This run uses the IHP SG13G2 PDK with a modified .lib file. The gates' delay, capacitance and power values were changed, so the results differ from those of the original IHP SG13G2. The other PDK files (.lef, .gds, wire RC) are unchanged.

File: src/rtl/sub_result_stage_if.sv
`default_nettype none
// ============================================================================
// Module      : sub_result_stage_if
// Description : Upstream/downstream handshake bundle for the subtractor
//               result stage (capture side and registered output side).
// Revision    : 1.0
// ============================================================================
interface sub_result_stage_if #(
    parameter int SIZE = 8
);
    logic            in_valid;
    logic            in_ready;
    logic [SIZE:0]   in_result;
    logic            in_overflow;

    logic            out_valid;
    logic            out_ready;
    logic [SIZE:0]   out_result;
    logic            out_zero;
    logic            out_negative;
    logic            out_overflow;

    // Master is the environment around the stage: it feeds results in and
    // applies backpressure on the output side.
    modport master (
        output in_valid,
        output in_result,
        output in_overflow,
        output out_ready,
        input  in_ready,
        input  out_valid,
        input  out_result,
        input  out_zero,
        input  out_negative,
        input  out_overflow
    );

    modport slave (
        input  in_valid,
        input  in_result,
        input  in_overflow,
        input  out_ready,
        output in_ready,
        output out_valid,
        output out_result,
        output out_zero,
        output out_negative,
        output out_overflow
    );
endinterface
`default_nettype wire

File: src/rtl/sub_result_stage.sv
`default_nettype none
// ============================================================================
// Module      : sub_result_stage
// Description : Registered output stage behind the subtractor: flag capture,
//               2-entry in-order skid buffer, sticky overflow and counter.
// Revision    : 1.0
// ============================================================================
module sub_result_stage #(
    parameter int SIZE      = 8,
    parameter int CNT_WIDTH = 8
) (
    input  logic                 clk,
    input  logic                 reset_n,
    sub_result_stage_if.slave    bus,
    input  logic                 clear_sticky,
    output logic                 sticky_overflow,
    output logic [CNT_WIDTH-1:0] ovf_count
);

    localparam logic [1:0] c_EMPTY = 2'd0;
    localparam logic [1:0] c_ONE   = 2'd1;
    localparam logic [1:0] c_FULL  = 2'd2;

    // Entry layout: {result, overflow, zero, negative}
    localparam int c_ENTRY_W = SIZE + 4;

    localparam logic [CNT_WIDTH-1:0] c_CNT_MAX = '1;
    localparam logic [CNT_WIDTH-1:0] c_CNT_ONE = {{(CNT_WIDTH-1){1'b0}}, 1'b1};

    logic [1:0]           r_state;
    logic [1:0]           w_state_next;
    logic                 r_in_ready;

    logic                 w_push;
    logic                 w_pop;
    logic                 w_head_from_in;
    logic                 w_head_from_tail;
    logic                 w_tail_load;
    logic                 w_out_valid;

    logic                 w_in_zero;
    logic                 w_in_negative;
    logic [c_ENTRY_W-1:0] w_in_entry;
    logic [c_ENTRY_W-1:0] r_head;
    logic [c_ENTRY_W-1:0] r_tail;

    logic                 w_ovf_xfer;
    logic                 r_sticky;
    logic [CNT_WIDTH-1:0] r_ovf_count;

    assign w_push = bus.in_valid && r_in_ready;
    assign w_pop  = (r_state != c_EMPTY) && bus.out_ready;

    // Flags are frozen at capture so the output side is a pure register read.
    assign w_in_zero     = (bus.in_result == '0);
    assign w_in_negative = bus.in_result[SIZE];
    assign w_in_entry    = {bus.in_result, bus.in_overflow, w_in_zero, w_in_negative};

    // ------------------------------------------------------------------
    // Occupancy state machine
    // ------------------------------------------------------------------
    always_ff @(posedge clk or negedge reset_n) begin
        if (!reset_n) begin
            r_state    <= c_EMPTY;
            r_in_ready <= 1'b0;
        end else begin
            r_state    <= w_state_next;
            r_in_ready <= (w_state_next != c_FULL);
        end
    end

    always_comb begin
        w_state_next = r_state;
        case (r_state)
            c_EMPTY: begin
                if (w_push) begin
                    w_state_next = c_ONE;
                end
            end
            c_ONE: begin
                if (w_push && !w_pop) begin
                    w_state_next = c_FULL;
                end else if (!w_push && w_pop) begin
                    w_state_next = c_EMPTY;
                end
            end
            c_FULL: begin
                if (w_pop) begin
                    w_state_next = c_ONE;
                end
            end
            default: begin
                w_state_next = c_EMPTY;
            end
        endcase
    end

    // A simultaneous push and pop in ONE bypasses the tail: the new entry
    // goes straight into the head register.
    always_comb begin
        w_head_from_in   = 1'b0;
        w_head_from_tail = 1'b0;
        w_tail_load      = 1'b0;
        w_out_valid      = 1'b0;
        case (r_state)
            c_EMPTY: begin
                w_head_from_in = w_push;
            end
            c_ONE: begin
                w_out_valid    = 1'b1;
                w_head_from_in = w_push && w_pop;
                w_tail_load    = w_push && !w_pop;
            end
            c_FULL: begin
                w_out_valid      = 1'b1;
                w_head_from_tail = w_pop;
            end
            default: begin
                w_out_valid = 1'b0;
            end
        endcase
    end

    // ------------------------------------------------------------------
    // Entry storage
    // ------------------------------------------------------------------
    always_ff @(posedge clk or negedge reset_n) begin
        if (!reset_n) begin
            r_head <= '0;
            r_tail <= '0;
        end else begin
            if (w_head_from_in) begin
                r_head <= w_in_entry;
            end else if (w_head_from_tail) begin
                r_head <= r_tail;
            end
            if (w_tail_load) begin
                r_tail <= w_in_entry;
            end
        end
    end

    assign bus.in_ready     = r_in_ready;
    assign bus.out_valid    = w_out_valid;
    assign bus.out_result   = r_head[c_ENTRY_W-1:3];
    assign bus.out_overflow = r_head[2];
    assign bus.out_zero     = r_head[1];
    assign bus.out_negative = r_head[0];

    // ------------------------------------------------------------------
    // Sticky overflow and saturating event counter
    // ------------------------------------------------------------------
    assign w_ovf_xfer = w_push && bus.in_overflow;

    // A new overflow event outranks a clear in the same cycle.
    always_ff @(posedge clk or negedge reset_n) begin
        if (!reset_n) begin
            r_sticky    <= 1'b0;
            r_ovf_count <= '0;
        end else if (w_ovf_xfer) begin
            r_sticky <= 1'b1;
            if (clear_sticky) begin
                r_ovf_count <= c_CNT_ONE;
            end else if (r_ovf_count != c_CNT_MAX) begin
                r_ovf_count <= r_ovf_count + c_CNT_ONE;
            end
        end else if (clear_sticky) begin
            r_sticky    <= 1'b0;
            r_ovf_count <= '0;
        end
    end

    assign sticky_overflow = r_sticky;
    assign ovf_count       = r_ovf_count;

endmodule
`default_nettype wire

File: src/flat_wrapper.sv
// flat-port wrapper written by rule: the top's interface ports become plain ports
module sub_result_stage_flat 
#(
    parameter int SIZE      = 8,
    parameter int CNT_WIDTH = 8
)
  (clk, reset_n, clear_sticky, sticky_overflow, ovf_count, bus_in_valid, bus_in_result, bus_in_overflow, bus_out_ready, bus_in_ready, bus_out_valid, bus_out_result, bus_out_zero, bus_out_negative, bus_out_overflow);
  sub_result_stage_if #(.SIZE(SIZE)) bus_i ();
  input  logic clk;
  input  logic reset_n;
  input  logic clear_sticky;
  output logic sticky_overflow;
  output logic [CNT_WIDTH-1:0] ovf_count;
  input wire logic [$bits(bus_i.in_valid)-1:0] bus_in_valid;
  input wire logic [$bits(bus_i.in_result)-1:0] bus_in_result;
  input wire logic [$bits(bus_i.in_overflow)-1:0] bus_in_overflow;
  input wire logic [$bits(bus_i.out_ready)-1:0] bus_out_ready;
  output wire logic [$bits(bus_i.in_ready)-1:0] bus_in_ready;
  output wire logic [$bits(bus_i.out_valid)-1:0] bus_out_valid;
  output wire logic [$bits(bus_i.out_result)-1:0] bus_out_result;
  output wire logic [$bits(bus_i.out_zero)-1:0] bus_out_zero;
  output wire logic [$bits(bus_i.out_negative)-1:0] bus_out_negative;
  output wire logic [$bits(bus_i.out_overflow)-1:0] bus_out_overflow;
  assign bus_i.in_valid = bus_in_valid;
  assign bus_i.in_result = bus_in_result;
  assign bus_i.in_overflow = bus_in_overflow;
  assign bus_i.out_ready = bus_out_ready;
  assign bus_in_ready = bus_i.in_ready;
  assign bus_out_valid = bus_i.out_valid;
  assign bus_out_result = bus_i.out_result;
  assign bus_out_zero = bus_i.out_zero;
  assign bus_out_negative = bus_i.out_negative;
  assign bus_out_overflow = bus_i.out_overflow;
  sub_result_stage #(.SIZE(SIZE), .CNT_WIDTH(CNT_WIDTH)) u_core (.clk(clk), .reset_n(reset_n), .bus(bus_i), .clear_sticky(clear_sticky), .sticky_overflow(sticky_overflow), .ovf_count(ovf_count));
endmodule
File: config.mk
export PLATFORM = ihp-sg13g2
export DESIGN_NAME = sub_result_stage_flat
export DESIGN_NICKNAME = d
export VERILOG_FILES = /design/src/rtl/sub_result_stage_if.sv /design/src/rtl/sub_result_stage.sv /design/src/flat_wrapper.sv
export SDC_FILE = /design/constraint.sdc
export NUM_CORES = 1
export LEC_CHECK = 0
export BUFFER_PORTS_ARGS = -buffer_cell sg13g2_buf_2
export CORE_ASPECT_RATIO = 0.8
export CORE_UTILIZATION = 40
export DETAILED_ROUTE_END_ITERATION = 8
export GPL_TIMING_DRIVEN = 0
export LIB_FILES = /design/modified/sg13g2_stdcell_typ_1p20V_25C.lib
export PLACE_DENSITY = 0.76
export SLEW_MARGIN = 10
export SYNTH_ARGS = -nofsm -noshare
export SYNTH_HDL_FRONTEND = slang
export SYNTH_SLANG_ARGS = --single-unit
File: constraint.sdc
create_clock -name clk -period 0.8 [get_ports clk]
set_clock_uncertainty 0.1 [all_clocks]
set_input_delay 0.12 -clock clk [delete_from_list [all_inputs] [get_ports clk]]
set_output_delay 0.12 -clock clk [all_outputs]
set_load 0.005 [all_outputs]
File: ihp-sg13g2_excerpts/config.mk
# Excerpt of ihp-sg13g2/config.mk
# The design's config.mk overrides what is set with ?=.
export DONT_USE_CELLS += \
sg13g2_lgcp_1 \
sg13g2_sighold \
sg13g2_slgcp_1 \
sg13g2_dfrbp_2
export IO_PLACER_V ?= Metal2
export IO_PLACER_H ?= Metal3
export CORE_MARGIN ?= 17.5
export PLACE_DENSITY ?= 0.65
export MIN_ROUTING_LAYER    ?= Metal2
export MAX_ROUTING_LAYER    ?= Metal5
File: ihp-sg13g2_excerpts/tech.lef
# Excerpt of ihp-sg13g2/lef/sg13g2_tech.lef
LAYER Metal1
  TYPE ROUTING ;
  DIRECTION HORIZONTAL ;
  PITCH 0.42 ;
  WIDTH 0.16 ;
END Metal1
LAYER Metal2
  TYPE ROUTING ;
  DIRECTION VERTICAL ;
  PITCH 0.48 ;
  WIDTH 0.20 ;
END Metal2
LAYER Metal3
  TYPE ROUTING ;
  DIRECTION HORIZONTAL ;
  PITCH 0.42 ;
  WIDTH 0.20 ;
END Metal3
LAYER Metal4
  TYPE ROUTING ;
  DIRECTION VERTICAL ;
  PITCH 0.48 ;
  WIDTH 0.20 ;
END Metal4
LAYER Metal5
  TYPE ROUTING ;
  DIRECTION HORIZONTAL ;
  PITCH 0.42 ;
  WIDTH 0.20 ;
END Metal5
# Excerpt of ihp-sg13g2/lef/sg13g2_stdcell.lef
SITE CoreSite
  CLASS CORE ;
  SIZE 0.48 BY 3.78 ;
END CoreSite
File: ihp-sg13g2_excerpts/setRC.tcl
# Excerpt of ihp-sg13g2/setRC.tcl
# Resistance in kohm and capacitance in pF, per um of wire. Final timing uses extracted values instead.
set_layer_rc -layer Metal2 -resistance 2.53519E-03 -capacitance 1.69121E-04
set_layer_rc -layer Metal3 -resistance 1.54329E-03 -capacitance 1.82832E-04
set_layer_rc -layer Metal4 -resistance 6.31424E-04 -capacitance 1.66454E-04
set_layer_rc -layer Metal5 -resistance 6.84051E-04 -capacitance 8.57431E-05
set_wire_rc -signal -resistance 2.07259E-03 -capacitance 1.73072E-04
set_wire_rc -clock -resistance 2.48603E-03 -capacitance 1.44812E-04
File: ihp-sg13g2_excerpts/modified/cells.lib
/* Modified .lib (not the original IHP SG13G2 values) */
/* An excerpt, not the whole library; the values are the modified ones that the flow read. Cells:
   for some kinds of gate, the type with the most total area after synthesis (run 1). Some cells of
   the worst setup path after layout (run 1) are included. Delay tables are given for some arcs of
   that path, cut to the rows and columns near its slews and loads. Of an arc's conditions, only
   those that set its delay on the path are kept. The other tables are samples, cut to their first
   index points. Other cells, attributes and tables are omitted. */
/* /design/modified/sg13g2_stdcell_typ_1p20V_25C.lib (modified) */
library (sg13g2_stdcell_typ_1p20V_25C) {
  delay_model : table_lookup;
  capacitive_load_unit (1,pf);
  leakage_power_unit : "1pW";
  time_unit : "1ns";
  voltage_unit : "1V";
  nom_voltage : 1.2;
  power_lut_template (POWER_7x7ds1) {
    variable_1 : input_transition_time;
    variable_2 : total_output_net_capacitance;
  }
  lu_table_template (TIMING_DELAY_7x7ds1) {
    variable_1 : input_net_transition;
    variable_2 : total_output_net_capacitance;
  }
  power_lut_template (passive_POWER_7x1ds1) {
    variable_1 : input_transition_time;
  }
  cell (sg13g2_a22oi_1) {
    area : 10.8486;
    cell_leakage_power : 223.573;
    pin (Y) {
      direction : "output";
      function : "!((A1*A2)+(B1*B2))";
      timing () {
        related_pin : "A1";
        timing_sense : negative_unate;
        timing_type : combinational;
        cell_rise (TIMING_DELAY_7x7ds1) {
          index_1 ("0.0186, 0.0966, 0.174");
          index_2 ("0.001, 0.0234, 0.039");
          values ( \
            "0.0281192, 0.096486, 0.143385", \
            "0.0426546, 0.113805, 0.160898", \
            "0.0512983, 0.128221, 0.175736" \
          );
        }
      }
    }
    pin (A1) {
      direction : "input";
      capacitance : 0.00316568;
      rise_capacitance : 0.00314218;
      fall_capacitance : 0.00318918;
    }
    pin (A2) {
      direction : "input";
      capacitance : 0.0031576;
      rise_capacitance : 0.00321;
      fall_capacitance : 0.00310522;
    }
    pin (B1) {
      direction : "input";
      capacitance : 0.00309863;
      rise_capacitance : 0.00323855;
      fall_capacitance : 0.00295871;
    }
    pin (B2) {
      direction : "input";
      capacitance : 0.0030757;
      rise_capacitance : 0.00314037;
      fall_capacitance : 0.00301104;
    }
  }
  cell (sg13g2_and2_2) {
    area : 10.8864;
    pin (X) {
      direction : "output";
      function : "(A*B)";
      timing () {
        related_pin : "B";
        timing_sense : positive_unate;
        timing_type : combinational;
        cell_rise (TIMING_DELAY_7x7ds1) {
          index_1 ("0.0186, 0.0966");
          index_2 ("0.001, 0.0468");
          values ( \
            "0.0725606, 0.137943", \
            "0.100788, 0.166764" \
          );
        }
      }
    }
    pin (A) {
      direction : "input";
      capacitance : 0.0031733;
      rise_capacitance : 0.0031783;
      fall_capacitance : 0.00316829;
    }
    pin (B) {
      direction : "input";
      capacitance : 0.00319153;
      rise_capacitance : 0.00326426;
      fall_capacitance : 0.00311879;
    }
  }
  cell (sg13g2_and4_1) {
    area : 14.5152;
    cell_leakage_power : 285.589;
    pin (X) {
      direction : "output";
      function : "(A*B*C*D)";
    }
    pin (A) {
      direction : "input";
      capacitance : 0.00296221;
      rise_capacitance : 0.0029455;
      fall_capacitance : 0.00297893;
    }
    pin (B) {
      direction : "input";
      capacitance : 0.00311974;
      rise_capacitance : 0.00316282;
      fall_capacitance : 0.00307664;
    }
    pin (C) {
      direction : "input";
      capacitance : 0.00311399;
      rise_capacitance : 0.00316871;
      fall_capacitance : 0.00305926;
    }
    pin (D) {
      direction : "input";
      capacitance : 0.00312394;
      rise_capacitance : 0.00319046;
      fall_capacitance : 0.0030574;
    }
  }
  cell (sg13g2_buf_1) {
    area : 7.2576;
    pin (X) {
      direction : "output";
      function : "A";
      timing () {
        related_pin : "A";
        timing_sense : positive_unate;
        timing_type : combinational;
        cell_rise (TIMING_DELAY_7x7ds1) {
          index_1 ("0.0186, 0.0966");
          index_2 ("0.001, 0.0234, 0.039");
          values ( \
            "0.0278325, 0.0645764, 0.088979", \
            "0.0464656, 0.0835677, 0.10801" \
          );
        }
      }
    }
    pin (A) {
      direction : "input";
      capacitance : 0.00235393;
      rise_capacitance : 0.00238444;
      fall_capacitance : 0.00232341;
    }
  }
  cell (sg13g2_buf_2) {
    area : 9.072;
    pin (X) {
      direction : "output";
      function : "A";
      timing () {
        related_pin : "A";
        timing_sense : positive_unate;
        timing_type : combinational;
        cell_fall (TIMING_DELAY_7x7ds1) {
          index_1 ("0.0186, 0.0966");
          index_2 ("0.001, 0.0468");
          values ( \
            "0.0341867, 0.0686381", \
            "0.0545041, 0.0896834" \
          );
        }
      }
    }
    pin (A) {
      direction : "input";
      capacitance : 0.00272403;
      rise_capacitance : 0.00276952;
      fall_capacitance : 0.00267854;
    }
  }
  cell (sg13g2_buf_8) {
    area : 23.5872;
    cell_leakage_power : 1607.04;
    pin (X) {
      direction : "output";
      function : "A";
    }
    pin (A) {
      direction : "input";
      capacitance : 0.00890841;
      rise_capacitance : 0.0090572;
      fall_capacitance : 0.00875963;
    }
  }
  cell (sg13g2_dfrbpq_1) {
    area : 48.9888;
    cell_leakage_power : 867.877;
    pin (Q) {
      direction : "output";
      function : "IQ";
    }
    pin (CLK) {
      direction : "input";
      capacitance : 0.00340671;
      rise_capacitance : 0.0036523;
      fall_capacitance : 0.00312018;
      internal_power () {
        rise_power (passive_POWER_7x1ds1) {
          index_1 ("0.0186, 0.0966, 0.174");
          values ( \
            "0.0101631, 0.00980766, 0.00983195" \
          );
        }
      }
    }
    pin (D) {
      direction : "input";
      capacitance : 0.00174613;
      rise_capacitance : 0.00173372;
      fall_capacitance : 0.00175856;
    }
    pin (RESET_B) {
      direction : "input";
      capacitance : 0.00625659;
      rise_capacitance : 0.00626881;
      fall_capacitance : 0.00624641;
    }
    ff (IQ,IQN) {
      clear : "RESET_B'";
      clocked_on : "CLK";
      next_state : "D";
    }
  }
  cell (sg13g2_dfrbpq_2) {
    area : 50.8032;
    pin (Q) {
      direction : "output";
      function : "IQ";
      timing () {
        related_pin : "CLK";
        timing_sense : non_unate;
        timing_type : rising_edge;
        cell_fall (TIMING_DELAY_7x7ds1) {
          index_1 ("0.0186, 0.0966");
          index_2 ("0.001, 0.0468");
          values ( \
            "0.143445, 0.197085", \
            "0.175761, 0.22934" \
          );
        }
      }
    }
    pin (CLK) {
      direction : "input";
      capacitance : 0.00341824;
      rise_capacitance : 0.00366426;
      fall_capacitance : 0.00313122;
    }
    pin (D) {
      direction : "input";
      capacitance : 0.00175063;
      rise_capacitance : 0.0017384;
      fall_capacitance : 0.00176289;
    }
    pin (RESET_B) {
      direction : "input";
      capacitance : 0.00631079;
      rise_capacitance : 0.00632353;
      fall_capacitance : 0.00630017;
    }
    ff (IQ,IQN) {
      clear : "RESET_B'";
      clocked_on : "CLK";
      next_state : "D";
    }
  }
  cell (sg13g2_inv_1) {
    area : 5.4432;
    cell_leakage_power : 100.175;
    pin (Y) {
      direction : "output";
      function : "!(A)";
      timing () {
        related_pin : "A";
        timing_sense : negative_unate;
        timing_type : combinational;
        cell_rise (TIMING_DELAY_7x7ds1) {
          index_1 ("0.0186, 0.0966");
          index_2 ("0.001, 0.0234, 0.039");
          values ( \
            "0.0201534, 0.083199, 0.125574", \
            "0.0390367, 0.124831, 0.168895" \
          );
        }
      }
    }
    pin (A) {
      direction : "input";
      capacitance : 0.00381371;
      rise_capacitance : 0.00388254;
      fall_capacitance : 0.00374489;
    }
  }
  cell (sg13g2_mux2_1) {
    area : 18.144;
    cell_leakage_power : 283.29;
    pin (X) {
      direction : "output";
      function : "(!S*A0)+(S*A1)";
      internal_power () {
        related_pin : "S";
        rise_power (POWER_7x7ds1) {
          index_1 ("0.0186, 0.0966, 0.174");
          index_2 ("0.001, 0.0234, 0.039");
          values ( \
            "0.00544606, 0.00567442, 0.00569092", \
            "0.00539126, 0.00560804, 0.00564308", \
            "0.00537254, 0.00554684, 0.0055838" \
          );
        }
      }
    }
    pin (A0) {
      direction : "input";
      capacitance : 0.00289177;
      rise_capacitance : 0.00293593;
      fall_capacitance : 0.0028476;
    }
    pin (A1) {
      direction : "input";
      capacitance : 0.00299999;
      rise_capacitance : 0.00304398;
      fall_capacitance : 0.00295601;
    }
    pin (S) {
      direction : "input";
      capacitance : 0.00525232;
      rise_capacitance : 0.00530045;
      fall_capacitance : 0.00520419;
    }
  }
  cell (sg13g2_mux2_2) {
    area : 19.9584;
    pin (X) {
      direction : "output";
      function : "(!S*A0)+(S*A1)";
      timing () {
        related_pin : "S";
        timing_sense : negative_unate;
        timing_type : combinational;
        when : "(A0 * !A1)";
        cell_fall (TIMING_DELAY_7x7ds1) {
          index_1 ("0.0186, 0.0966");
          index_2 ("0.001, 0.0468, 0.078");
          values ( \
            "0.148763, 0.221855, 0.257229", \
            "0.179785, 0.253112, 0.288303" \
          );
        }
      }
    }
    pin (A0) {
      direction : "input";
      capacitance : 0.00288296;
      rise_capacitance : 0.00292401;
      fall_capacitance : 0.0028419;
    }
    pin (A1) {
      direction : "input";
      capacitance : 0.00299028;
      rise_capacitance : 0.00303148;
      fall_capacitance : 0.00294909;
    }
    pin (S) {
      direction : "input";
      capacitance : 0.00524387;
      rise_capacitance : 0.00529214;
      fall_capacitance : 0.00519558;
    }
  }
  cell (sg13g2_nand2b_1) {
    area : 9.072;
    cell_leakage_power : 150.483;
    pin (Y) {
      direction : "output";
      function : "!(!A_N*B)";
      timing () {
        related_pin : "A_N";
        timing_sense : positive_unate;
        timing_type : combinational;
        cell_rise (TIMING_DELAY_7x7ds1) {
          index_1 ("0.0186, 0.0966");
          index_2 ("0.001, 0.0234, 0.039");
          values ( \
            "0.0265658, 0.0599571, 0.0821528", \
            "0.043575, 0.0772574, 0.0995484" \
          );
        }
      }
    }
    pin (A_N) {
      direction : "input";
      capacitance : 0.00251124;
      rise_capacitance : 0.00254475;
      fall_capacitance : 0.00247773;
    }
    pin (B) {
      direction : "input";
      capacitance : 0.00338841;
      rise_capacitance : 0.00352096;
      fall_capacitance : 0.00325588;
    }
  }
  cell (sg13g2_nor2_2) {
    area : 10.8864;
    pin (Y) {
      direction : "output";
      function : "!(A+B)";
      timing () {
        related_pin : "A";
        timing_sense : negative_unate;
        timing_type : combinational;
        cell_rise (TIMING_DELAY_7x7ds1) {
          index_1 ("0.0186, 0.0966, 0.174");
          index_2 ("0.001, 0.0234");
          values ( \
            "0.0248186, 0.0669079", \
            "0.0395187, 0.0862457", \
            "0.046992, 0.10126" \
          );
        }
      }
    }
    pin (A) {
      direction : "input";
      capacitance : 0.00539709;
      rise_capacitance : 0.00535457;
      fall_capacitance : 0.00543961;
    }
    pin (B) {
      direction : "input";
      capacitance : 0.00521202;
      rise_capacitance : 0.00534854;
      fall_capacitance : 0.00507548;
    }
  }
  cell (sg13g2_nor3_1) {
    area : 9.072;
    cell_leakage_power : 117.904;
    pin (Y) {
      direction : "output";
      function : "!(A+B+C)";
    }
    pin (A) {
      direction : "input";
      capacitance : 0.00280021;
      rise_capacitance : 0.00276222;
      fall_capacitance : 0.00283819;
    }
    pin (B) {
      direction : "input";
      capacitance : 0.0028107;
      rise_capacitance : 0.00280176;
      fall_capacitance : 0.00281965;
    }
    pin (C) {
      direction : "input";
      capacitance : 0.00269585;
      rise_capacitance : 0.00276785;
      fall_capacitance : 0.00262385;
    }
  }
  cell (sg13g2_o21ai_1) {
    area : 9.072;
    cell_leakage_power : 203.89;
    pin (Y) {
      direction : "output";
      function : "!((A1+A2)*B1)";
      timing () {
        related_pin : "A1";
        timing_sense : negative_unate;
        timing_type : combinational;
        cell_rise (TIMING_DELAY_7x7ds1) {
          index_1 ("0.0186, 0.0966");
          index_2 ("0.001, 0.0234, 0.039");
          values ( \
            "0.0594889, 0.199028, 0.294576", \
            "0.08486, 0.227868, 0.323668" \
          );
        }
      }
      internal_power () {
        related_pin : "B1";
        rise_power (POWER_7x7ds1) {
          index_1 ("0.0186, 0.0966, 0.174");
          index_2 ("0.001, 0.0234, 0.039");
          values ( \
            "0.00153626, 0.00200214, 0.00199522", \
            "0.00139714, 0.00178803, 0.00182338", \
            "0.00153165, 0.00165681, 0.0017805" \
          );
        }
      }
    }
    pin (A1) {
      direction : "input";
      capacitance : 0.00374242;
      rise_capacitance : 0.00384524;
      fall_capacitance : 0.0036396;
    }
    pin (A2) {
      direction : "input";
      capacitance : 0.00370807;
      rise_capacitance : 0.00391557;
      fall_capacitance : 0.00350056;
    }
    pin (B1) {
      direction : "input";
      capacitance : 0.00356269;
      rise_capacitance : 0.00366258;
      fall_capacitance : 0.0034628;
    }
  }
  cell (sg13g2_or2_1) {
    area : 9.072;
    cell_leakage_power : 126.385;
    pin (X) {
      direction : "output";
      function : "(A+B)";
      timing () {
        related_pin : "A";
        timing_sense : positive_unate;
        timing_type : combinational;
        cell_rise (TIMING_DELAY_7x7ds1) {
          index_1 ("0.0186, 0.0966, 0.174");
          index_2 ("0.001, 0.0234, 0.039");
          values ( \
            "0.035511, 0.0770748, 0.104438", \
            "0.0589242, 0.100818, 0.128214", \
            "0.0740231, 0.116464, 0.143835" \
          );
        }
      }
    }
    pin (A) {
      direction : "input";
      capacitance : 0.00328344;
      rise_capacitance : 0.00327087;
      fall_capacitance : 0.00329599;
    }
    pin (B) {
      direction : "input";
      capacitance : 0.00305517;
      rise_capacitance : 0.00312412;
      fall_capacitance : 0.00298621;
    }
  }
  cell (sg13g2_xor2_1) {
    area : 14.5152;
    cell_leakage_power : 391.812;
    pin (X) {
      direction : "output";
      function : "(A^B)";
      timing () {
        related_pin : "A";
        timing_sense : non_unate;
        timing_type : combinational;
        cell_rise (TIMING_DELAY_7x7ds1) {
          index_1 ("0.0186, 0.0966, 0.174");
          index_2 ("0.001, 0.0234, 0.039");
          values ( \
            "0.0487427, 0.158254, 0.233257", \
            "0.0724919, 0.185727, 0.260974", \
            "0.0870255, 0.208853, 0.284731" \
          );
        }
      }
    }
    pin (A) {
      direction : "input";
      capacitance : 0.0074114;
      rise_capacitance : 0.00749961;
      fall_capacitance : 0.00732318;
    }
    pin (B) {
      direction : "input";
      capacitance : 0.00662494;
      rise_capacitance : 0.00672963;
      fall_capacitance : 0.00652024;
    }
  }
}
(results with the modified .lib)
# ---- Word level (Yosys, flattened, before mapping)
# Index checks and enable logic that the tools add are counted.
dict set report totals {
  register_bits 36
  inputBits 15
  output_inout_bits 23
  word_cells 44
}
dict set report classes {
  addsub 1
  n_eq_ne 4
  muxes 17
  reduce_logical 16
}
# cell n
set op_table {}
lappend op_table {{2-to-1 mux 8 bit} 4}
lappend op_table {{2-to-1 mux 12 bit} 2}
lappend op_table {{zero test 9 bit} 1}
lappend op_table {{adder 8 x 1 -> 8 bit, second input constant} 1}
lappend op_table {{2-to-1 mux 2 bit} 4}
lappend op_table {{inequality test 8 bit, second input constant} 1}
lappend op_table {{nonzero test 2 bit} 4}
lappend op_table {{logical AND 1 bit} 6}
lappend op_table {{case mux 2 bit (3 select lines)} 1}
lappend op_table {{2-to-1 mux 1 bit} 5}
lappend op_table {{== test 2 x 1 -> 1 bit, second input constant} 1}
lappend op_table {{== test 2 bit, second input constant} 1}
lappend op_table {{zero test 1 bit} 2}
lappend op_table {{zero test 2 bit} 1}
lappend op_table {{inequality test 2 bit, second input constant} 1}
lappend op_table {{case mux 1 bit (2 select lines)} 1}
lappend op_table {{AND reduction 2 bit} 1}
lappend op_table {{OR reduction 2 bit} 1}

# ---- Depth between registers and ports, before layout
# Gate-level depths: netlist (run 1).
dict set report depth {
  depth_word 7
  mapped_depth 5
  ltp_nobuf 4
}

# ---- Worst setup path before layout (run 1)
# No wires, ideal clock.
dict set report synth_timing {
  path_type {register to register}
  startpoint {register u_core.r_state[1]}
  endpoint {register u_core.r_head[1]}
  setup_ps 104
  t_arrival_ps 593
  required_time_ps 596
  setup_slack_ps 2
  path_stages_with_launch 5
  n_path_buf 0
  synth_period_minus_slack_ps 798
  path_cell_list {dfrbpq_1 > nor2b_2 > and2_2 > mux2_1 > mux2_1}
}
dict set report synth_via {
  elab_chain_cells 5
}
# item line_no
set synth_rtl {}
lappend synth_rtl {{from (decl)} sub_result_stage.sv:30} ;# logic [1:0] r_state;
lappend synth_rtl {{from (signal assigned)} sub_result_stage.sv:64} ;# r_state <= c_EMPTY;
lappend synth_rtl {{from (signal assigned)} sub_result_stage.sv:67} ;# r_state <= w_state_next;
lappend synth_rtl {{nonzero test 2 bit} sub_result_stage.sv:52} ;# assign w_pop = (r_state != c_EMPTY) && bus.out_ready;
lappend synth_rtl {{logical AND 1 bit} sub_result_stage.sv:52}
lappend synth_rtl {{logical AND 1 bit} sub_result_stage.sv:111} ;# w_head_from_in = w_push && w_pop;
lappend synth_rtl {{case mux 1 bit (2 select lines)} sub_result_stage.sv:105} ;# case (r_state)
lappend synth_rtl {{2-to-1 mux 12 bit / nonzero test 2 bit (equally long branches)} n/a}
lappend synth_rtl {{to (signal assigned)} sub_result_stage.sv:133} ;# r_head <= w_in_entry;
lappend synth_rtl {{to (signal assigned)} sub_result_stage.sv:135} ;# r_head <= r_tail;
lappend synth_rtl {{to (decl)} sub_result_stage.sv:44} ;# logic [c_ENTRY_W-1:0] r_head;
# Several ways; a longest one is shown, not always the timed one.
# A chain may end at the register's enable or synchronous reset.

# ---- Worst setup path after layout (run 1)
dict set report layout_timing {
  startpoint {register u_core.r_state[1]}
  endpoint {register u_core.r_tail[10]}
}
dict set report layout_via {
  elab_chain_cells 5
}
# item line_no
set layout_rtl {}
lappend layout_rtl {{nonzero test 2 bit} sub_result_stage.sv:52}
lappend layout_rtl {{logical AND 1 bit} sub_result_stage.sv:52}
lappend layout_rtl {{zero test 1 bit} sub_result_stage.sv:112} ;# w_tail_load = w_push && !w_pop;
lappend layout_rtl {{logical AND 1 bit} sub_result_stage.sv:112}
lappend layout_rtl {{2-to-1 mux 1 bit *} sub_result_stage.sv:105}
lappend layout_rtl {{to (signal assigned)} sub_result_stage.sv:138} ;# r_tail <= w_in_entry;
lappend layout_rtl {{to (decl)} sub_result_stage.sv:45} ;# logic [c_ENTRY_W-1:0] r_tail;
# Mark *: on every way between the ends. The rest lies on a longest branch, timed or not.

# ---- The excerpt's cells in the synthesized netlist (run 1)
# lib_cell n total_area_um2
set synth_cell_usage {}
lappend synth_cell_usage {dfrbpq_1 34 1665.6}
lappend synth_cell_usage {mux2_1 10 181.4}
lappend synth_cell_usage {o21ai_1 12 108.9}
lappend synth_cell_usage {a22oi_1 10 108.5}
lappend synth_cell_usage {mux2_2 4 79.8}
lappend synth_cell_usage {nor3_1 8 72.6}
lappend synth_cell_usage {inv_1 12 65.3}
lappend synth_cell_usage {nand2b_1 4 36.3}
lappend synth_cell_usage {and4_1 2 29.0}
lappend synth_cell_usage {buf_8 1 23.6}
lappend synth_cell_usage {and2_2 2 21.8}
lappend synth_cell_usage {buf_1 3 21.8}
lappend synth_cell_usage {xor2_1 1 14.5}
lappend synth_cell_usage {nor2_2 1 10.9}
lappend synth_cell_usage {buf_2 1 9.1}
lappend synth_cell_usage {or2_1 1 9.1}
lappend synth_cell_usage {{types not in the excerpt (10)} 33 304.8}
lappend synth_cell_usage {total 139 2763.0}

# ---- Worst setup path after layout (run 1), arc by arc
# Loads are pin plus wire capacitance. Wire resistance can move a delay away from a plain table lookup.
dict set report layout_launch {
  path_type {register to register}
  launch_clk_at_ns 0.1151
}
# lib_cell arc edges wire_delay_in_ns input_slew_ns fanout output_load_pF arc_delay_ns
set layout_arcs {}
lappend layout_arcs {dfrbpq_2 {CLK -> Q} {rise -> fall} 0.0000 0.0242 2 0.0071 0.1529}
lappend layout_arcs {buf_2 {A -> X} {fall -> fall} 0.0001 0.0218 3 0.0191 0.0485}
lappend layout_arcs {nor2_2 {A -> Y} {fall -> rise} 0.0004 0.0230 2 0.0105 0.0436}
lappend layout_arcs {and2_2 {B -> X} {rise -> rise} 0.0001 0.0385 2 0.0129 0.0968}
lappend layout_arcs {buf_1 {A -> X} {rise -> rise} 0.0000 0.0367 3 0.0215 0.0656}
lappend layout_arcs {mux2_2 {S -> X} {rise -> fall} 0.0004 0.0531 1 0.0041 0.1674}
dict set report layout_path_end {
  t_arrival_ns 0.6909
  required_time_ns 0.7128
  setup_slack_ns 0.0219
}

(results with the modified .lib)
==> flow_summary_export.csv, run 1 <==
group,metric,value,unit
layout,num-fill-cells,373,
synthesis,synth_area,2763,um^2
route,drc,0,
global_route,grt_pass1_wl,7.617,mm
synthesis,synth_cells,139,
route,drt_iter0_drc,57,
layout,fin_util,52.09,%
layout,synthToLayoutAreaGrowth,25.41,%
floorplanning,die_h,109.3,um
clocking,clock_path_buffers,2,
synthesis,synth_cell_types,26,
floorplanning,start_util,41.53,%
sta,fmax,1285,MHz
layout,fin_nets,222,
sta,worst_pin_slew,0.1574,ns
synthesis,yosysMostFrequentCell,"dfrbpq_1",
synthesis,synth_top_area_share,60.28,%
power,power.leakage,295.7,nW
clocking,clk_pin_slew_worst_paths,0.02,ns
placed_design,pre_cts_slack,-0.1639,ns
layout,drive_above_1_share,32.23,%
floorplanning,die_area,13990,um^2
setup_path,worst-setup-path-type,"reg2reg",
floorplanning,well_tap_count,0,
synthesis,ys_top_cells_by_count,"dfrbpq_1 (34), inv_1 (12), o21ai_1 (12)",
route,vias_per_cell,5.730,
sta,final-max-slew-violation-count,0,
route,num_vias,1209,
sta,whs,0.02850,ns
placed_design,place_congestion,0.4469,
synthesis,syn_area_per_cell,19.88,um^2
synthesis,yosys_warnings,1,
floorplanning,design.portCount,38,
hold_path,min_from,"clear_sticky",
global_route,track_usage,4.990,%
synthesis,ys.flop_type,"dfrbpq_1",
sta,grt_setup_unrepaired,"false",
setup_path,r2r_start,"u_core.r_state[1]",
setup_path,cp_max_fo,3,
synthesis,seq_area_frac_synth,60.28,%
clocking,cts_tree,"done",
placed_design,port_buffers,37,
sta,period_needed,0.7781,ns
sta,post-route-period-util,97.26,%
sta,timing.slew.headroom,93.72,%
floorplanning,core-area,6653,um^2
global_route,grt_pass1_vias,1232,
clocking,insertion_delay,0.12,ns
clocking,root_buffer,"buf_4",
status,status,"finished clean",
sta,drv_fanout,0,
placed_design,dp_hpwl,3.729,mm
hold_path,hold_class,"in2reg",
route,final_antenna_net_count,0,
power,power_density,1346,nW/um^2
global_route,grt_max_degree,9,
synthesis,syn-num-nets,154,
power,peakVddDrop,8862,uV
sta,setup_viol,0,
route,firstDrtPassIters,4,
route,wl_per_cell,23.51,um
clocking,cts.sinks,34,
setup_path,crit_path_start,"u_core.r_state[1]",
global_route,antenna_found_initial,0,
sta,hold_viol_final,0,
job,drv_cap,0,
floorplanning,rows,19,
route,wirelength,4.961,mm
clocking,cts_buffers,9,
synthesis,ys_seq_elements,34,
global_route,grt.overflow.total,0,
setup_path,required,0.71,ns
layout,diodes,0,
synthesis,yosysTopAreaCell,"dfrbpq_1",
setup_path,arrival,0.69,ns
setup_path,critPathCaptureType,"flop",
synthesis,synth_area_leaders,"dfrbpq_1 (60%), mux2_1 (6.6%), o21ai_1 (3.9%)",
clocking,cts.htree.levels,3,
sta,worst_slack,0.02189,ns
floorplanning,die_w,127.9,um
setup_path,cp-start-kind,"flop",
## kinds of logic after synthesis
logic type	count (synthesis)	synth area share (%)
DFF	34	60.28
and+or+nand+nor	43	14.91
buffers and inverters	17	4.334
muxes	14	9.456
AOI/OAI and AO/OA	30	10.49
xor gates and xnor gates	1	0.5254
## report_power, final
group	internal, mW	switching [mW]
clock network	0.261	0.446
logic	0.429	0.507
registers	2.83	0.192
total	3.52	1.15
## layout make-up
class / instances / area (um^2) / share of cell area [%]
Multi-Input combinational cell: 88 / 992.5 / 28.64
Clock inverter: 6 / 32.66 / 0.9424
Timing Repair Buffer: 57 / 518.9 / 14.97
Clock buffer: 9 / 130.6 / 3.770
Buffer: 5 / 54.43 / 1.571
Inverter: 12 / 65.32 / 1.885
Sequential cell: 34 / 1671 / 48.22
## per-stage QoR
step | power (mW) | cells | setup TNS, ns | area [um^2]
finish | 4.665 | 211 | 0 | 3466
global route | 4.941 | 211 | 0 | 3466
global placement | 3.826 | 176 | -0.06537 | 3099
CTS | 4.662 | 208 | 0 | 3415
floorplan | 3.471 | 139 | 0 | 2763
detailed placement | 3.883 | 186 | -1.493 | 3172
## path summary, 6_finish.rpt
path / endpoint / slack [ns] / cells after the start
min in group asynchronous: u_core.r_tail[6] / 0.15 / 2
hold reg to reg: u_core.ovf_count[4] / 0.14 / 2
setup reg to reg: u_core.r_tail[10] / 0.02 / 5
max in group asynchronous: u_core.r_head[9] / 0.28 / 3
setup / recovery: u_core.r_tail[10] / 0.02 / 5
hold / removal: u_core.sticky_overflow / 0.03 / 2
## placed cells by master (no fill, tap or decap), types with 2 or more instances in the layout
master | netlist | routed
and2_2 | 2 | 2
and3_1 | 2 | 2
mux2_1 | 10 | 10
nor3_1 | 8 | 7
buf_8 | 1 | 3
nand3_1 | 4 | 4
dfrbpq_1 | 34 | 31
and4_1 | 2 | 2
nor2b_1 | 4 | 3
nand2_1 | 4 | 3
nor4_1 | 2 | 2
buf_2 | 1 | 41
inv_1 | 12 | 18
buf_1 | 3 | 18
dfrbpq_2 | 0 | 3
nor2b_2 | 1 | 2
a21oi_1 | 8 | 8
nor2_1 | 6 | 6
nor3_2 | 1 | 2
mux2_2 | 4 | 4
nand2b_1 | 4 | 4
a22oi_1 | 10 | 10
buf_4 | 0 | 9
o21ai_1 | 12 | 12
## routing by layer
metal	share of wire [%]	global-route usage [%]	wire, um
Metal2	59	12.79	2930
Metal3	40	7.674	1984
Metal4	0.91	0	45
Metal5	0	0	0
## worst max-delay path, stage by stage, from the launching register on
cell and delay [ns]:
dfrbpq_2 0.15, buf_2 0.05, nor2_2 0.04, and2_2 0.10
buf_1 0.07, mux2_2 0.17
## flip-flops by register name (all words and copies together) (netlist names)
| register | flops |
|---|---|
| u_core.sticky_overflow | 1 |
| u_core.bus.in_ready | 1 |
| u_core.r_head | 11 |
| u_core.ovf_count | 8 |
| u_core.r_state | 2 |
| u_core.r_tail | 11 |
## timing repair
action	CTS	global route
hold buffers	0	0
gates resized for setup	9	6
pin swaps	1	6
setup buffers	7	3
endpoints found under the setup margin	20	15
(Power assumes the default switching activity.)
==> run 2, diff against run 1 <==
CORE_UTILIZATION = 48   (was 40)
PLACE_DENSITY = 0.87   (was 0.76)
(results with the modified .lib)
==> run 2 against run 1 <==
Against the previous run:
- non-clock buffer count increased by 4
- first-iteration DRC count is 120% higher
- critical path type unchanged
- register-to-register slack lost 0.03 ns
- global-route usage rose by 1.6 points
- core utilization is 13 points higher
- clock power grew 4.4%
- the run now ends with setup timing unresolved
- setup slack worse by 0.032 ns
- die area fell by 12%
- highest routed layer unchanged
- routed wire length is 32% higher
==> flow_summary_export.csv, run 2 (synthesis results as in run 1) <==
group,metric,value,unit
sta,hold_viol_final,0,
sta,final-max-slew-violation-count,0,
power,power_frac_seq,63.3,%
setup_path,required,0.71,ns
layout,layout_common_cells,"buf_2 (42), dfrbpq_1 (29), buf_1 (19)",
setup_path,crit_family,"simple AND/OR/NAND/NOR gates",
layout,synthToLayoutAreaGrowth,27.97,%
clocking,root_buffer,"buf_4",
layout,final_area,3536,um^2
layout,fin_nets,226,
route,final_antenna_net_count,0,
sta,fmax,1235,MHz
power,power_density,1369,nW/um^2
route,vias_per_cell,6.521,
power,switchingPower,1.299,mW
layout,finalNonFillerCells,215,
floorplanning,well_tap_count,0,
placed_design,place_area,3172,um^2
floorplanning,die_w,119.8,um
route,wl_per_cell,30.43,um
setup_path,critPathCaptureType,"flop",
placed_design,port_buffers,37,
power,power.internal,3.542,mW
setup_path,critPathSlowestCell,"dfrbpq_2",
sta,post-route-period-util,101.2,%
sta,grt_setup_unrepaired,"true",
clocking,insertion_delay,0.12,ns
clocking,cts.htree.levels,3,
route,dr_wl_metal3,2.419,mm
route,num_vias,1402,
route,route.metal4.wl,732,um
clocking,clock_path_buffers,2,
status,status,"complete, but fails checks",
route,drc,0,
global_route,grt.overflow.total,0,
power,clock_power_share,15.2,%
setup_path,cp-start-kind,"flop",
setup_path,worst-setup-path-type,"reg2reg",
global_route,grt_pass1_wl,8.683,mm
sta,setup_viol,5,
power,finalPower,4.841,mW
sta,worst_pin_slew,0.1518,ns
placed_design,pre_cts_slack,-0.1811,ns
setup_path,arrival,0.72,ns
sta,worst_slack,-0.009908,ns
placed_design,dp_hpwl,4.147,mm
layout,diodes,0,
route,firstDrtPassIters,4,
sta,setup_tns,-0.02633,ns
global_route,grt_pass1_vias,1312,
floorplanning,start_util,50.90,%
sta,period_needed,0.8099,ns
route,drt-metal2-wl,3.391,mm
sta,drv_fanout,0,
layout,final_common_cell,"buf_2",
route,drt_iter0_drc,128,
global_route,antenna_found_initial,0,
job,drv_cap,0,
placed_design,place_congestion,0.4481,
status,violations,"setup timing",
route,wirelength,6.542,mm
global_route,track_usage,6.552,%
power,power.leakage,210.4,nW
layout,drive_above_1_share,33.95,%
sta,timing.slew.headroom,93.95,%
floorplanning,design.portCount,38,
clocking,cts_buffers,9,
placed_design,dp_cells,186,
clocking,clk_pin_slew_worst_paths,0.03,ns
setup_path,path_cells,"nand2_2 > nor2_2 > and2_2 > buf_8 > buf_16 > mux2_1",
global_route,grt_max_degree,9,
hold_path,hold_class,"in2reg",
floorplanning,core-area,5429,um^2
power,power_frac_comb,21.5,%
clocking,cts_tree,"done",
power,switching_share,26.83,%
power,peakVddDrop,9537,uV
floorplanning,die_h,102.9,um
floorplanning,rows,17,
floorplanning,die_area,12330,um^2
setup_path,cp_slowest_stage_delay,0.17,ns
setup_path,crit_buf_inv,2,
clocking,cts.sinks,34,
setup_path,cp_max_fo,8,
## run 2: cell count changes in the layout (fill, tap and decap cells not counted)
cell | before | now
buf_2 | 41 | 42
buf_16 | 0 | 1
buf_4 | 9 | 11
buf_1 | 18 | 19
buf_8 | 3 | 2
dfrbpq_1 | 31 | 29
dfrbpq_2 | 3 | 5
## run 2: final timing paths
| check | startpoint | to | slack [ns] | cells after the start |
|---|---|---|---|---|
| setup / recovery | u_core.bus.in_ready | u_core.r_tail[4] | -0.01 | 6 |
| max in group asynchronous | reset_n | u_core.r_tail[6] | 0.11 | 4 |
| hold reg to reg | u_core.ovf_count[4] | u_core.ovf_count[4] | 0.14 | 2 |
| setup reg to reg | u_core.bus.in_ready | u_core.r_tail[4] | -0.01 | 6 |
| min in group asynchronous | reset_n | u_core.r_state[1] | 0.15 | 2 |
| hold / removal | clear_sticky | u_core.sticky_overflow | 0.02 | 2 |
## run 2: cell type report
cell class                 count  area, um^2
inverter                      12       65.32
clock inverter                 6       32.66
timing repair buffer          61       580.6
fill                         238        1892
sequential                    34        1675
buffer                         5       59.88
multi-input combinational     88       992.5
clock buffer                   9       130.6
## run 2: per-stage QoR
stage               hold slack, ns  utilization [%]
floorplan                  0.05865                -
global placement            0.1251            57.09
detailed placement          0.1280            58.42
CTS                        0.01346            63.10
global route               0.01421            65.14
finish                     0.01800            65.14
## run 2: per-layer routing
metal	part of all wire (%)	vias to the layer above	GRT usage, %
Metal3	37	88	9.086
Metal5	0	-	0
Metal2	52	651	18.13
Metal1	-	663	-
Metal4	11	0	0
## run 2: worst reg2reg max path, delay by kind of cell, from the launching register on
family / cells / stage delay [ns]
buffers and inverters: 2 / 0.09
flip-flops: 1 / 0.17
multiplexers: 1 / 0.15
AND/OR/NAND/NOR: 3 / 0.21
## run 2: power by group through the flow
stage | sequential, mW | combinational (mW) | clock (mW)
2_1_floorplan | 3.01 | 0.458 | 0
3_3_place_gp | 3.03 | 0.782 | 0
3_5_place_dp | 3.06 | 0.848 | 0
4_1_cts | 3.04 | 0.939 | 0.736
5_1_grt | 3.11 | 1.15 | 0.814
6_report | 3.06 | 1.04 | 0.738
## run 2: timing repair
item                       4_1_cts  5_1_grt
hold buffers                     0        0
gates resized for setup         12        9
pin swaps                        3        7
setup endpoints to repair       22       17
setup buffers                    6        8
==> run 3, diff against run 2 <==
CORE_ASPECT_RATIO = 1.4   (was 0.8)
(results with the modified .lib)
==> run 3 against run 2 <==
Against the previous run:
- critical endpoint is now u_core.r_head[1]
- die area rose by 0.34%
- sequential share of layout area rose by 0.89 points
- the flow now finishes without violations
- total power fell by 3.2%
- final cell count fell by 1.9%
- clock-buffer cell count did not move
- largest power group unchanged
- routed wire length fell by 19%
- via count fell by 12%
- sequential cell count did not move
- combinational power fell by 10%
==> flow_summary_export.csv, run 3 (synthesis results as in run 1) <==
group,metric,value,unit
clocking,cts_buffers,9,
sta,worst_pin_slew,0.1481,ns
job,drv_cap,0,
sta,post-route-period-util,96.93,%
power,power.leakage,210.9,nW
global_route,grt_max_degree,9,
route,wirelength,5.319,mm
setup_path,worst-setup-path-type,"reg2reg",
power,peakVddDrop,10030,uV
clocking,cts.sinks,34,
placed_design,port_buffers,37,
setup_path,path_cells,"nor2b_2 > and2_2 > mux2_1 > mux2_1",
route,wl_per_cell,25.21,um
setup_path,arrival,0.69,ns
layout,fin_nets,222,
sta,setup_viol,0,
global_route,grt_pass1_vias,1215,
route,drt_iter0_drc,75,
setup_path,cp-start-kind,"flop",
sta,setup_tns,0,ns
clocking,root_buffer,"buf_4",
floorplanning,die_area,12370,um^2
setup_path,crit_buf_inv,0,
clocking,cts.htree.levels,3,
sta,worst_slack,0.02457,ns
global_route,track_usage,6.207,%
route,firstDrtPassIters,4,
sta,fmax,1290,MHz
clocking,insertion_delay,0.12,ns
setup_path,cp_slowest_stage_delay,0.16,ns
floorplanning,well_tap_count,0,
hold_path,hold_class,"in2reg",
setup_path,crit_family,"multiplexers",
setup_path,cp_max_fo,3,
floorplanning,rows,23,
clocking,clock_path_buffers,2,
global_route,grt_pass1_wl,8.035,mm
sta,final-max-slew-violation-count,0,
clocking,clk_pin_slew_worst_paths,0.03,ns
sta,hold_viol_final,0,
layout,diodes,0,
floorplanning,die_h,124.8,um
layout,final_common_cell,"buf_2",
power,power_density,1353,nW/um^2
floorplanning,design.portCount,38,
placed_design,place_congestion,0.4486,
setup_path,critPathSlowestCell,"dfrbpq_2",
sta,whs,0.02297,ns
layout,layout_common_cells,"buf_2 (41), dfrbpq_1 (31), inv_1 (18)",
placed_design,dp_hpwl,3.883,mm
setup_path,critPathCaptureType,"flop",
clocking,cts_tree,"done",
setup_path,crit_top_cell,"mux2_1",
route,vias_per_cell,5.858,
sta,grt_setup_unrepaired,"true",
floorplanning,die_w,99.13,um
sta,timing.slew.headroom,94.09,%
layout,drive_above_1_share,32.70,%
floorplanning,start_util,49.79,%
floorplanning,core-area,5550,um^2
global_route,antenna_found_initial,0,
route,num_vias,1236,
sta,drv_fanout,0,
placed_design,pre_cts_slack,-0.1533,ns
route,final_antenna_net_count,0,
route,drc,0,
status,status,"finished clean",
sta,period_needed,0.7754,ns
layout,synthToLayoutAreaGrowth,25.34,%
global_route,grt.overflow.total,0,
setup_path,required,0.72,ns
[run 3: per-layer routing]
layer	GRT usage (%)	wire length, um	vias up
Metal5	0	0	-
Metal4	0	229	0
Metal3	7.753	1894	41
Metal2	18.13	3194	534
Metal1	-	-	661
[run 3: where the power goes]
part | total, mW | switching (mW) | internal (mW)
clock network | 0.724 | 0.462 | 0.261
logic | 0.932 | 0.513 | 0.419
registers | 3.03 | 0.200 | 2.83
[run 3: what timing repair did]
action	in CTS	in global routing
endpoints found under the setup margin	18	18
endpoints found under the hold margin	0	0
pin swaps	1	5
hold buffers	0	0
setup buffers	5	5
resized for setup	9	4
[run 3: layout make-up]
cell class	instances	area, um^2
Buffer	5	54.43
Timing Repair Buffer	57	517.1
Sequential cell	34	1671
Inverter	12	65.32
Multi-Input combinational cell	88	992.5
Fill cell	289	2087
Clock inverter	6	32.66
Clock buffer	9	130.6
[run 3: stage by stage]
stage	cells	area (um^2)	util [%]	power, mW
2_1_floorplan	139	2763	-	3.471
6_report	211	3464	62.41	4.686
3_3_place_gp	176	3099	55.84	3.817
5_1_grt	211	3464	62.41	4.929
4_1_cts	206	3402	61.29	4.653
3_5_place_dp	186	3172	57.14	3.884
[run 3: tightest hold or removal path: stages]
cell and delay (ns):
buf_2 0.03, nand2b_1 0.04, a21oi_1 0.03
[run 3: path summary, 6_finish.rpt]
check                                     from                  end  slack, ns  depth (start not counted)
max in group asynchronous              reset_n  u_core.ovf_count[3]       0.26                          3
min in group asynchronous              reset_n     u_core.r_tail[3]       0.14                          2
min                               clear_sticky  u_core.ovf_count[0]       0.02                          3
min reg2reg                u_core.ovf_count[4]  u_core.ovf_count[4]       0.14                          2
max                          u_core.r_state[1]     u_core.r_head[1]       0.02                          4
max reg2reg                  u_core.r_state[1]     u_core.r_head[1]       0.02                          4
